## src/rtl/product_accumulator_pkg.sv

```systemverilog
// Shared types, default widths and the saturating-add helper for the
// product accumulator.
package product_accumulator_pkg;

    localparam int PROD_W_DEF = 8;
    localparam int ACC_W_DEF  = 12;
    localparam int LEN_W_DEF  = 4;

    typedef enum logic {
        ACC  = 1'b0,
        HOLD = 1'b1
    } state_t;

    // Returns {overflow, saturated_sum} for the default widths.
    function automatic logic [ACC_W_DEF:0] sat_add(
        input logic [ACC_W_DEF-1:0]  acc,
        input logic [PROD_W_DEF-1:0] prod
    );
        logic [ACC_W_DEF:0] s;
        s = {1'b0, acc} + {{(ACC_W_DEF + 1 - PROD_W_DEF){1'b0}}, prod};
        if (s[ACC_W_DEF]) begin
            return {1'b1, {ACC_W_DEF{1'b1}}};
        end
        return s;
    endfunction

endpackage

```

## src/rtl/product_accumulator_sat_adder.sv

```systemverilog
// Combinational unsigned ACC_W + PROD_W adder that clamps to all ones
// on carry-out and flags the overflow.
module sat_adder
    import product_accumulator_pkg::*;
#(
    parameter int ACC_W  = ACC_W_DEF,
    parameter int PROD_W = PROD_W_DEF
) (
    input  logic [ACC_W-1:0]  acc,
    input  logic [PROD_W-1:0] prod,
    output logic [ACC_W-1:0]  sum,
    output logic              ovf
);

    generate
        if (ACC_W == ACC_W_DEF && PROD_W == PROD_W_DEF) begin : g_pkg
            logic [ACC_W_DEF:0] r;
            // Default widths reuse the package helper directly.
            assign r   = sat_add(acc, prod);
            assign ovf = r[ACC_W_DEF];
            assign sum = r[ACC_W_DEF-1:0];
        end else begin : g_gen
            logic [ACC_W:0] s;
            // Extra bit of headroom catches the carry-out.
            assign s   = {1'b0, acc} + {{(ACC_W + 1 - PROD_W){1'b0}}, prod};
            assign ovf = s[ACC_W];
            assign sum = s[ACC_W] ? {ACC_W{1'b1}} : s[ACC_W-1:0];
        end
    endgenerate

endmodule

```

## src/rtl/product_accumulator.sv

```systemverilog
// Multiply-accumulate back end: sums 1..2^LEN_W unsigned products into a
// saturating accumulator and hands the result off over valid/ready.
//
// state | meaning
// ------+--------------------------------------------------------------
// ACC   | accepting terms; acc_o shows the running sum
// HOLD  | result complete; acc_o/cnt_o/sat_o frozen until taken
module product_accumulator
    import product_accumulator_pkg::*;
#(
    parameter int PROD_W = PROD_W_DEF,
    parameter int ACC_W  = ACC_W_DEF,
    parameter int LEN_W  = LEN_W_DEF
) (
    input  logic              clk,
    input  logic              rst_n,
    input  logic              ena,
    input  logic [PROD_W-1:0] prod_i,
    input  logic              prod_valid_i,
    output logic              prod_ready_o,
    input  logic [LEN_W-1:0]  len_i,
    input  logic              clear_i,
    output logic [ACC_W-1:0]  acc_o,
    output logic [LEN_W:0]    cnt_o,
    output logic              sat_o,
    output logic              acc_valid_o,
    input  logic              acc_ready_i
);

    state_t             state;
    logic [ACC_W-1:0]   acc;
    logic [LEN_W:0]     cnt;
    logic               sat;
    logic [LEN_W-1:0]   len_q;

    logic               accept;
    logic               take;
    logic [LEN_W-1:0]   eff_len;
    logic               last_term;
    logic [ACC_W-1:0]   sum;
    logic               ovf;

    sat_adder #(
        .ACC_W  (ACC_W),
        .PROD_W (PROD_W)
    ) u_sat_adder (
        .acc  (acc),
        .prod (prod_i),
        .sum  (sum),
        .ovf  (ovf)
    );

    // Handshake decode depends only on state, ena and clear_i.
    assign prod_ready_o = ena & (state == ACC) & ~clear_i;
    assign acc_valid_o  = (state == HOLD);

    assign accept = prod_valid_i & prod_ready_o;
    assign take   = acc_valid_o & acc_ready_i & ena;

    // The first term of a result compares against the live len_i, later
    // terms against the value captured with that first term.
    assign eff_len   = (cnt == '0) ? len_i : len_q;
    assign last_term = (cnt == {1'b0, eff_len});

    // Accumulator FSM: clear beats accept and take; ena low freezes everything.
    always_ff @(posedge clk) begin
        if (!rst_n) begin
            state <= ACC;
            acc   <= '0;
            cnt   <= '0;
            sat   <= 1'b0;
            len_q <= '0;
        end else if (ena) begin
            if (clear_i) begin
                state <= ACC;
                acc   <= '0;
                cnt   <= '0;
                sat   <= 1'b0;
            end else if (accept) begin
                acc <= sum;
                cnt <= cnt + 1'b1;
                sat <= sat | ovf;
                if (cnt == '0) begin
                    len_q <= len_i;
                end
                if (last_term) begin
                    state <= HOLD;
                end
            end else if (take) begin
                state <= ACC;
                acc   <= '0;
                cnt   <= '0;
                sat   <= 1'b0;
            end
        end
    end

    assign acc_o = acc;
    assign cnt_o = cnt;
    assign sat_o = sat;

endmodule

```

## config.mk

```make
export PLATFORM = ihp-sg13g2
export DESIGN_NAME = product_accumulator
export DESIGN_NICKNAME = d
export VERILOG_FILES = /design/src/rtl/product_accumulator_pkg.sv /design/src/rtl/product_accumulator_sat_adder.sv /design/src/rtl/product_accumulator.sv
export SDC_FILE = /design/constraint.sdc
export NUM_CORES = 1
export LEC_CHECK = 0
export ABC_AREA = 1
export BUFFER_PORTS_ARGS = -buffer_cell sg13g2_buf_2
export CAP_MARGIN = 10
export CORE_ASPECT_RATIO = 0.75
export CORE_MARGIN = 24
export CORE_UTILIZATION = 45
export CTS_BUF_LIST = sg13g2_buf_2
export CTS_CLUSTER_DIAMETER = 100
export CTS_CLUSTER_SIZE = 4
export DETAILED_ROUTE_END_ITERATION = 6
export HOLD_SLACK_MARGIN = 0.05
export PLACE_DENSITY = 0.71
export REMOVE_ABC_BUFFERS = 1
export SYNTH_ARGS = -nofsm -noshare
export SYNTH_HDL_FRONTEND = slang
export SYNTH_SLANG_ARGS = --single-unit
```

## constraint.sdc

```tcl
create_clock -name clk -period 1.85 [get_ports clk]
set_input_delay 0.2775 -clock clk [delete_from_list [all_inputs] [get_ports clk]]
set_output_delay 0.2775 -clock clk [all_outputs]
set_load 0.005 [all_outputs]
```

==> results of run 1 <==
-- final cells by class --
type | instances | area (um2)
inverters | 17 | 92.5
tie cells | 23 | 167
repair buffers | 44 | 394
fillers | 342 | 2520
multi-input cells | 141 | 1420
flip-flops and latches | 23 | 1130
clock inverters | 1 | 5.44
clock buffers | 5 | 45.4
-- state kept, by name (all words and copies together), names as in the netlist --
name,cells
acc_o,12
acc_valid_o,1
cnt_o,5
len_q,4
sat_o,1
-- stage by stage --
| step | hold slack (ns) | instances |
|---|---|---|
| floorplan | 0.281 | 204 |
| detailed placement | 0.290 | 248 |
| finish | 0.266 | 254 |
| global route | 0.255 | 254 |
| global placement | 0.289 | 248 |
| CTS | 0.261 | 254 |
-- cells in the final DEF, fill, tap and decap left out --
cell type / count
buf_1: 6
nor2_1: 7
xnor2_1: 8
nand3_1: 4
nand3b_1: 1
a21oi_1: 15
xor2_1: 8
buf_4: 1
or2_1: 1
buf_2: 42
tiehi: 23
nand2_1: 31
nor2_2: 1
nand2_2: 28
o21ai_1: 12
nor3_1: 4
and2_1: 1
inv_1: 18
a21oi_2: 11
nand4_1: 2
dfrbpq_1: 23
nor4_1: 1
nand2b_1: 6
-- critical path, delay by kind of cell (launching register included) --
kind / cells / cell delay (ns)
simple gates: 13 / 0.86
compound gates: 3 / 0.31
flops: 1 / 0.25
buf+inv: 1 / 0.14
-- cells by family after synthesis --
| kind of cell | synth area share (%) |
|---|---|
| compound gates | 14.8 |
| xor+xnor | 8.51 |
| buf+inv | 6.45 |
| flops | 41.3 |
| other cells | 0.266 |
| simple gates | 28.7 |
-- routing by layer --
metal   share of wire [%]  vias to the layer above  GRT usage [%]
Metal1                  -                      727              -
Metal4                1.2                        0              0
Metal3                 45                       13           7.29
Metal2                 54                      567           10.6
Metal5                  0                        -              0
-- worst paths after layout --
path / endpoint / slack [ns] / depth (start not counted)
max: acc_o[1]$_SDFFE_PN0P_ / 0.18 / 17
min: len_q[2]$_SDFFE_PN0P_ / 0.27 / 3
max reg2reg: acc_o[1]$_SDFFE_PN0P_ / 0.18 / 17
min reg2reg: sat_o$_SDFFE_PN0P_ / 0.31 / 2
-- report_power, final --
group | total [mW] | internal (mW) | switching (mW)
registers | 0.688 | 0.681 | 0.00713
logic | 0.110 | 0.0474 | 0.0628
clock network | 0.164 | 0.0559 | 0.108
total | 0.962 | 0.784 | 0.178
==> results.md, run 1 <==
* Status: complete, no violations
* Power Dens Cells at 296 nW/um2
* # setup viols final at 0
* Detailed Route WL at 4.93 mm
* Root Driver: buf_2
* Area Overhead vs Synth at 19.1%
* RSZ-0062 raised after global routing: false
* CP required at 1.93 ns
* Place WS at 0.0736 ns
* Tcrit/Tclk final at 90.3%
* Synth cell types at 23
* Die area at 15,900 um2
* Fin crit period at 1.67 ns
* Routed vias/inst at 5.15
* # diodes at 0
* Number of max-slew violations in the final report at 0
* Max-slew headroom at 87.3%
* Initial drt markers at 43
* Worst-margin pin slew at 0.318 ns
* Initial Utilization at 47.3%
* Dominant cells by area after synthesis: dfrbpq_1 41%, nand2_2 11%, nand2_1 8.2%, a21oi_2 5.9%, a21oi_1 5.0%
* I/O Buffers at 37
* Metal3 wire len at 2.22 mm
* IO Pins at 38
* Leakage power at 168 nW
* Startpoint Class: register
* Critical path's slowest cell: dfrbpq_1
* Post-synth top cells: 31 x nand2_1, 28 x nand2_2, 23 x dfrbpq_1, 17 x inv_1, 15 x a21oi_1
* CP arrival at 1.75 ns
* Row count at 17
* Num tapcells at 0
* Final instance area at 3250 um2
* Setup crit start: acc_o[0]$_SDFFE_PN0P_
* Routed length per instance at 19.4 um
* Routed wl Metal4 at 57 um
* Clock-pin slew on the worst setup and hold paths at 0.07 ns
* Clock Latency Late Sink at 0.20 ns
* Metal2 wire length at 2.65 mm
* Slowest stage delay, CP at 0.25 ns
* #FFs+latches synth at 23
* Pwr Total at 962 uW
* Critical path peak fanout at 8
* Synth Warn # at 1
* Gr ovfl total at 0
* Core Box Area at 5770 um2
* Placer Congestion at 0.498
* Cts hold-fix bufs at 0
* Die Y at 115 um
* Most used cell, CP: nand2_2
* Initial antenna violation count at 0
* Mean Syn Cell Area at 14.5 um2
* Detailed placement HPWL at 4.01 mm
* Share of the synthesized area in the top cell type at 41.3%
* Most common cell in the netlist: nand2_1
* R2R Path Start: acc_o[0]$_SDFFE_PN0P_
* CTS H-Tree Depth at 2
* Yosys top cell by area: dfrbpq_1
* Ratio of cells with drive above 1 in the final layout at 32.7%
* # DRC at 0
* CTS tree: built
* Post-synthesis sequential area ratio at 41.3%
* Setup_tns at 0 ns
* Mapped Area at 2730 um2
* Placed cell area at 3190 um2
* Critical Path Sink Type: register
* First-pass GRT wire length at 8.06 mm
* Crit path cell chain: nand2_2 -> o21ai_1 -> nand2_1 -> nand2_2 -> nand2_2 -> nand2_2 -> nand2_2 -> nand2_2 -> nand2_2 -> nand2_2 -> nand3_1 -> a21oi_2 -> nand4_1 -> buf_4 -> nand2_2 -> nand2_2 -> a21oi_2
* Max VDD drop at 1.99 mV
* Post-CTS Resized at 0
* Vias in the first global route at 1,416
* Kind of critical path: register to register
* Hold Crit Class: input port to register
* Max-Cap Viols at 0
* Hold_sp: rst_n
* Final hold vios at 0
* Die Span X at 138 um
* Synthesized instance count at 188
* Number of buffers created by CTS at 5
* Synth Flop Type: dfrbpq_1
* DR pass1 iterations at 4
* Util after Layout at 56.3%
* Global-route usage over all layers at 4.39%
* Vias at 1,307
* Max Root-Sink Buffers at 2
* Fmax at 599 MHz
* Post-route antenna net violation count at 0
* Number of post-CTS setup repair buffers at 0
* Fin nets at 273
* Maximum number of pins on one net before global-route repair at 9
* Clock skew at 0.00480 ns
* Max-fanout violation count at 0
* Clock sink count at 23
* Setup WS post-layout at 0.180 ns
Power figures use the tool's default switching activity.
==> inputs of run 2 (changes only) <==
--- a/config.mk
+++ b/config.mk
@@ -8,15 +8,17 @@
 export ABC_AREA = 1
 export BUFFER_PORTS_ARGS = -buffer_cell sg13g2_buf_2
 export CAP_MARGIN = 10
+export CELL_PAD_IN_SITES_DETAIL_PLACEMENT = 0
+export CELL_PAD_IN_SITES_GLOBAL_PLACEMENT = 1
 export CORE_ASPECT_RATIO = 0.75
 export CORE_MARGIN = 24
-export CORE_UTILIZATION = 45
+export CORE_UTILIZATION = 43
 export CTS_BUF_LIST = sg13g2_buf_2
 export CTS_CLUSTER_DIAMETER = 100
 export CTS_CLUSTER_SIZE = 4
 export DETAILED_ROUTE_END_ITERATION = 6
 export HOLD_SLACK_MARGIN = 0.05
-export PLACE_DENSITY = 0.71
+export PLACE_DENSITY = 0.86
 export REMOVE_ABC_BUFFERS = 1
 export SYNTH_ARGS = -nofsm -noshare
 export SYNTH_HDL_FRONTEND = slang
==> results.md, run 2 (same netlist as run 1, synthesis figures left out) <==
* Status: complete, no violations
* Metal2 wire length at 2.77 mm (+4.5%)
* Multi-input gate area at 1420 um2 (unchanged)
* CTS H-Tree Depth at 2 (unchanged)
* Pwr Total at 963 uW (about the same)
* Global-route usage over all layers at 4.37% (-0.021 points)
* RSZ-0062 raised after global routing: false
* IO Pins at 38 (unchanged)
* Max Root-Sink Buffers at 2 (unchanged)
* GRT busiest layer: Metal2
* CP arrival at 1.76 ns (about the same)
* Fmax at 593 MHz (-0.96%)
* Leakage power at 174 nW (+3.2%)
* Initial drt markers at 52 (+21%)
* Metal2 usage at 10.5% (-0.13 points)
* Initial Utilization at 46.3% (-0.99 points)
* Hold Crit Class: input port to register
* Number of buffers created by CTS at 5 (unchanged)
* Logic pwr share at 11.6% (+0.2 points)
* Clock skew at 0.00783 ns (+0.00303 ns)
* Commonest non-fill, non-tap cell in the layout: buf_2
* Detailed Route WL at 5.03 mm (+1.9%)
* Detailed placement HPWL at 4.18 mm (+4.2%)
* Critical path peak fanout at 8 (unchanged)
* First-pass GRT wire length at 8.08 mm (+0.27%)
* Die Span X at 140 um (+1.5%)
* Hold WS at 0.272 ns (+0.00601 ns)
* Cts hold-fix bufs at 0 (unchanged)
* Clock sink count at 23 (unchanged)
* Core Box Area at 5890 um2 (+2.1%)
* Max-fanout violation count at 0 (unchanged)
* Max-slew headroom at 87.8% (+0.42 points)
* I/O Buffers at 37 (unchanged)
* Number of post-CTS setup repair buffers at 0 (unchanged)
* # diodes at 0 (unchanged)
* CP required at 1.93 ns (about the same)
* Startpoint Class: register
* Metal4 Use GR at 0% (unchanged)
* Fill cells at 363 (+6.1%)
* Fin nets at 275 (+0.73%)
* Seq pwr share at 71.4% (about the same)
* Maximum number of pins on one net before global-route repair at 9 (unchanged)
* Vias at 1,294 (-0.99%)
* Post-route antenna net violation count at 0 (unchanged)
* # setup viols final at 0 (unchanged)
* Initial antenna violation count at 0 (unchanged)
* Final hold vios at 0 (unchanged)
* CTS tree: built
* Area Overhead vs Synth at 19.7%
* Kind of critical path: register to register
* Max-Cap Viols at 0 (unchanged)
* Placer Congestion at 0.498 (+0.12%)
* GR Util Metal3 at 7.31% (+0.023 points)
* P_sw at 178 uW (about the same)
* Metal3 wire len at 2.22 mm (-0.14%)
* Row count at 17 (unchanged)
* Clock Latency Late Sink at 0.20 ns (about the same)
* Max VDD drop at 2.84 mV (+43%)
* Sw frac at 18.4% (-0.022 points)
* Power Dens Cells at 295 nW/um2 (-0.44%)
* Clock-pin slew on the worst setup and hold paths at 0.08 ns (about the same)
* Clock Power Share at 17.0% (about the same)
* Critical Path Sink Type: register
* DR pass1 iterations at 3 (-1)
* Tcrit/Tclk final at 91.1% (+0.88 points)
* Num tapcells at 0 (unchanged)
* Ratio of cells with drive above 1 in the final layout at 32.8% (+0.14 points)
* Number of max-slew violations in the final report at 0 (unchanged)
* Gr ovfl total at 0 (unchanged)
* Routed length per instance at 19.6 um (+1.1%)
* # DRC at 0 (unchanged)
* Die Y at 117 um (+1.3%)
* Max FFs per register at 12 (unchanged)
* Commonest cells after routing, fill and taps aside: 43 x buf_2, 31 x nand2_1, 28 x nand2_2, 23 x dfrbpq_1, 23 x tiehi
* Routed vias/inst at 5.05 (-1.8%)
* Worst-margin pin slew at 0.307 ns (-0.0106 ns)
* Die area at 16,400 um2 (+2.9%)
* Fin crit period at 1.69 ns (+0.0162 ns)
* Internal at 785 uW (about the same)
* Vias in the first global route at 1,403 (-0.92%)
* Routed wl Metal4 at 35 um (-39%)
* Area occupied by registers at 1130 um2 (unchanged)
* Root Driver: buf_2
==> run 2: cell types whose count changed in the layout (fill, tap and decap cells not counted), sizes merged <==
cell / change
buf: +2
==> run 2: layout make-up <==
class | instances | area share, %
Clock buffer | 5 | 1.39
Multi-Input combinational cell | 141 | 43.4
Clock inverter | 1 | 0.167
Tie cell | 23 | 5.11
Sequential cell | 23 | 34.5
Timing Repair Buffer | 46 | 12.6
Inverter | 17 | 2.83
==> run 2: routing by layer <==
layer,vias up,share of wire (%)
Metal2,552,55
Metal3,8,44
Metal4,0,0.70
Metal5,-,0
Metal1,734,-
==> run 2: worst max-delay path, cell delays in order (launching register included) <==
cell	delay (ns)
dfrbpq_1	0.25
nand2_2	0.08
o21ai_1	0.14
nand2_1	0.09
nand2_2	0.05
nand2_2	0.05
nand2_2	0.05
nand2_2	0.05
nand2_2	0.05
nand2_2	0.06
nand2_2	0.04
nand3_1	0.14
a21oi_2	0.11
nand4_1	0.14
buf_4	0.15
nand2_2	0.04
nand2_2	0.05
a21oi_2	0.06
==> run 2: worst paths after layout <==
path                         start               endpoint  slack [ns]  depth (start not counted)
max          acc_o[0]$_SDFFE_PN0P_  acc_o[1]$_SDFFE_PN0P_        0.16                         17
max reg2reg  acc_o[0]$_SDFFE_PN0P_  acc_o[1]$_SDFFE_PN0P_        0.16                         17
min reg2reg     sat_o$_SDFFE_PN0P_     sat_o$_SDFFE_PN0P_        0.30                          2
min                          rst_n  len_q[2]$_SDFFE_PN0P_        0.27                          3
==> run 2: what timing repair did <==
item / in CTS / in global routing
endpoints found under the setup margin: 0 / 8
gates resized for setup: 0 / 1
hold endpoints to repair: 0 / 0
==> run 2: per-stage QoR <==
step	utilization [%]	instances	instance area (um2)	setup WS [ns]	setup TNS, ns
after floorplan	-	204	2810	-0.0400	-0.400
after global placement	54.5	250	3210	0.119	0
after detailed placement	54.5	250	3210	0.0340	0
after CTS	55.3	256	3260	0.115	0
after global routing	55.4	256	3270	0.00361	0
final	55.4	256	3270	0.164	0
==> run 2: power groups by stage <==
stage / logic [mW] / registers, mW / clock network [mW]
2_1_floorplan: 0.0738 / 0.700 / 0
3_3_place_gp: 0.111 / 0.702 / 0
3_5_place_dp: 0.111 / 0.702 / 0
4_1_cts: 0.112 / 0.687 / 0.174
5_1_grt: 0.125 / 0.687 / 0.189
6_report: 0.111 / 0.688 / 0.164
==> inputs of run 3 (changes only) <==
--- a/config.mk
+++ b/config.mk
@@ -19,7 +19,6 @@
 export DETAILED_ROUTE_END_ITERATION = 6
 export HOLD_SLACK_MARGIN = 0.05
 export PLACE_DENSITY = 0.86
-export REMOVE_ABC_BUFFERS = 1
 export SYNTH_ARGS = -nofsm -noshare
 export SYNTH_HDL_FRONTEND = slang
 export SYNTH_SLANG_ARGS = --single-unit
==> results.md, run 3 (same netlist as run 1, synthesis figures left out) <==
* Number of max-slew violations in the final report at 0 (unchanged)
* Max-fanout violation count at 0 (unchanged)
* Row count at 17 (unchanged)
* Initial Utilization at 46.3% (unchanged)
* Slowest stage delay, CP at 0.22 ns (-0.03 ns)
* Setup WS post-layout at 0.191 ns (+0.0271 ns)
* P_sw at 178 uW (+0.23%)
* Core Box Area at 5890 um2 (unchanged)
* Clock Power Share at 17.1% (about the same)
* Placed insts at 249 (-0.40%)
* Num tapcells at 0 (unchanged)
* Detailed placement HPWL at 4.16 mm (-0.60%)
* Initial drt markers at 34 (-35%)
* Final Non-Filler Cells at 256 (unchanged)
* Global-route usage over all layers at 4.33% (-0.037 points)
* R2R Setup Slk at 0.19 ns (+0.03 ns)
* Fmax at 603 MHz (+1.6%)
* CP required at 1.92 ns (about the same)
* Seq pwr share at 71.5% (about the same)
* Power Dens Cells at 295 nW/um2 (about the same)
* Initial antenna violation count at 0 (unchanged)
* Tcrit/Tclk final at 89.7% (-1.5 points)
* Hold depth at 3 (unchanged)
* Setup_tns at 0 ns (unchanged)
* # diodes at 0 (unchanged)
* Clock skew at 0.00897 ns (+0.00114 ns)
* Detailed Route WL at 5.04 mm (+0.20%)
* Logic pwr share at 11.5% (about the same)
* Pwr Total at 963 uW (about the same)
* Ratio of cells with drive above 1 in the final layout at 33.2% (+0.39 points)
* I/O Buffers at 37 (unchanged)
* Critical Path Sink Type: register
* Area Overhead vs Synth at 19.7% (about the same)
* Root Driver: buf_2
* Vias in the first global route at 1,333 (-5.0%)
* DR pass1 iterations at 4 (+1)
* Clock Latency Late Sink at 0.20 ns (about the same)
* Max VDD drop at 2.18 mV (-23%)
* CTS tree: built
* Fin crit period at 1.66 ns (-0.0271 ns)
* Worst r2r dst: acc_o[4]$_SDFFE_PN0P_
* Routed vias/inst at 5.02 (-0.70%)
* IO Pins at 38 (unchanged)
* Die Y at 117 um (unchanged)
* Critical path peak fanout at 8 (unchanged)
* Util after Layout at 55.5% (about the same)
* Max FFs per register at 12 (unchanged)
* Hold Path Sink: len_q[3]$_SDFFE_PN0P_
* Vias at 1,285 (-0.70%)
* # setup viols final at 0 (unchanged)
* Die Span X at 140 um (unchanged)
* # DRC at 0 (unchanged)
* Crit path cell chain: nand2_2 -> o21ai_1 -> nand2_1 -> nand2_2 -> nand2_2 -> nand2_2 -> nand2_2 -> nand2_2 -> nand2_2 -> nand2_2 -> nand3_1 -> a21oi_2 -> nand4_1 -> buf_4 -> nand2_2 -> nand2_2 -> a21oi_2
* CP arrival at 1.73 ns (-0.03 ns)
* Internal at 785 uW (about the same)
* RSZ-0062 raised after global routing: false
* Maximum number of pins on one net before global-route repair at 9 (unchanged)
* Final hold vios at 0 (unchanged)
* Max Root-Sink Buffers at 2 (unchanged)
* First-pass GRT wire length at 7.82 mm (-3.2%)
* Reg2Reg Depth at 17 (unchanged)
* Gr ovfl total at 0 (unchanged)
* CTS H-Tree Depth at 2 (unchanged)
* Startpoint Class: register
* Routed length per instance at 19.7 um (+0.20%)
* Post-route antenna net violation count at 0 (unchanged)
* Placer Congestion at 0.492 (-1.3%)
* Fin nets at 275 (unchanged)
* Sw frac at 18.5% (+0.035 points)
* Kind of critical path: register to register
* Number of buffers created by CTS at 5 (unchanged)
* Status: complete, no violations
* R2R Path Start: acc_o[0]$_SDFFE_PN0P_
* Commonest non-fill, non-tap cell in the layout: buf_2
* Critical path's slowest cell: dfrbpq_2
* Die area at 16,400 um2 (unchanged)
* Cts hold-fix bufs at 0 (unchanged)
* Clock-pin slew on the worst setup and hold paths at 0.07 ns (about the same)
* Hold Crit Class: input port to register
* Worst-margin pin slew at 0.305 ns (-0.00240 ns)
* Clock sink count at 23 (unchanged)
* Leakage power at 176 nW (+1.2%)
* Max-Cap Viols at 0 (unchanged)
* Commonest cells after routing, fill and taps aside: 42 x buf_2, 31 x nand2_1, 28 x nand2_2, 23 x tiehi, 21 x dfrbpq_1
* Hold_sp: rst_n
* Max-slew headroom at 87.8% (+0.096 points)
* Place WS at 0.0371 ns (+0.00308 ns)
* Most used cell, CP: nand2_2
[run 3: cell types whose count changed in the layout (fill, tap and decap cells not counted)]
| cell | before | now |
|---|---|---|
| dfrbpq_1 | 23 | 21 |
| dfrbpq_2 | 0 | 2 |
| buf_1 | 7 | 8 |
| buf_2 | 43 | 42 |
[run 3: repair_timing]
action / CTS / global route
setup buffers: 0 / 1
gates resized for setup: 0 / 3
setup endpoints to repair: 0 / 10
[run 3: critical path, delay by kind of cell (launching register included)]
kind                   cells  cell delay (ns)
AND/OR/NAND/NOR           13             0.84
AO/OA/AOI/OAI              3             0.32
flip-flops                 1             0.22
buffers and inverters      1             0.14
[run 3: worst max path at each step]
stage / start / endpoint / slack (ns) / depth (start not counted)
final: acc_o[0]$_SDFFE_PN0P_ / acc_o[4]$_SDFFE_PN0P_ / 0.19 / 17
after global routing: acc_o[0]$_SDFFE_PN0P_ / acc_o[2]$_SDFFE_PN0P_ / 0.006 / 17
after CTS: acc_o[0]$_SDFFE_PN0P_ / acc_o[4]$_SDFFE_PN0P_ / 0.11 / 17
after detailed placement: prod_i[0] / acc_o[4]$_SDFFE_PN0P_ / 0.04 / 18
after global placement: prod_i[0] / acc_o[6]$_SDFFE_PN0P_ / 0.11 / 18
after floorplan: prod_i[0] / acc_o[3]$_SDFFE_PN0P_ / 0.33 / 17
[run 3: power by group through the flow]
stage	logic, mW	clock network [mW]	registers, mW
2_1_floorplan	0.0788	0	0.700
3_3_place_gp	0.110	0	0.702
3_5_place_dp	0.110	0	0.702
4_1_cts	0.111	0.170	0.688
5_1_grt	0.124	0.194	0.688
6_report	0.111	0.164	0.688
[run 3: stage by stage]
stage / instance area (um2) / hold WS, ns
3_3_place_gp: 3200 / 0.287
2_1_floorplan: 2890 / 0.281
6_report: 3270 / 0.275
4_1_cts: 3250 / 0.264
5_1_grt: 3270 / 0.245
3_5_place_dp: 3200 / 0.291
[run 3: final cells by class]
type                            instances  area [um2]
Clock buffer                            5        45.4
Clock inverter                          1        5.44
Fill cell                             352        2620
Inverter                               17        92.5
Multi-Input combinational cell        141        1420
Sequential cell                        23        1130
Tie cell                               23         167
Timing Repair Buffer                   46         408
[run 3: routing by layer]
layer	vias to the layer above	wire length [um]	global-route usage (%)	part of all wire [%]
Metal5	-	0	0	0
Metal4	0	25	0	0.50
Metal2	551	2630	10.2	52
Metal1	730	-	-	-
Metal3	4	2380	7.40	47
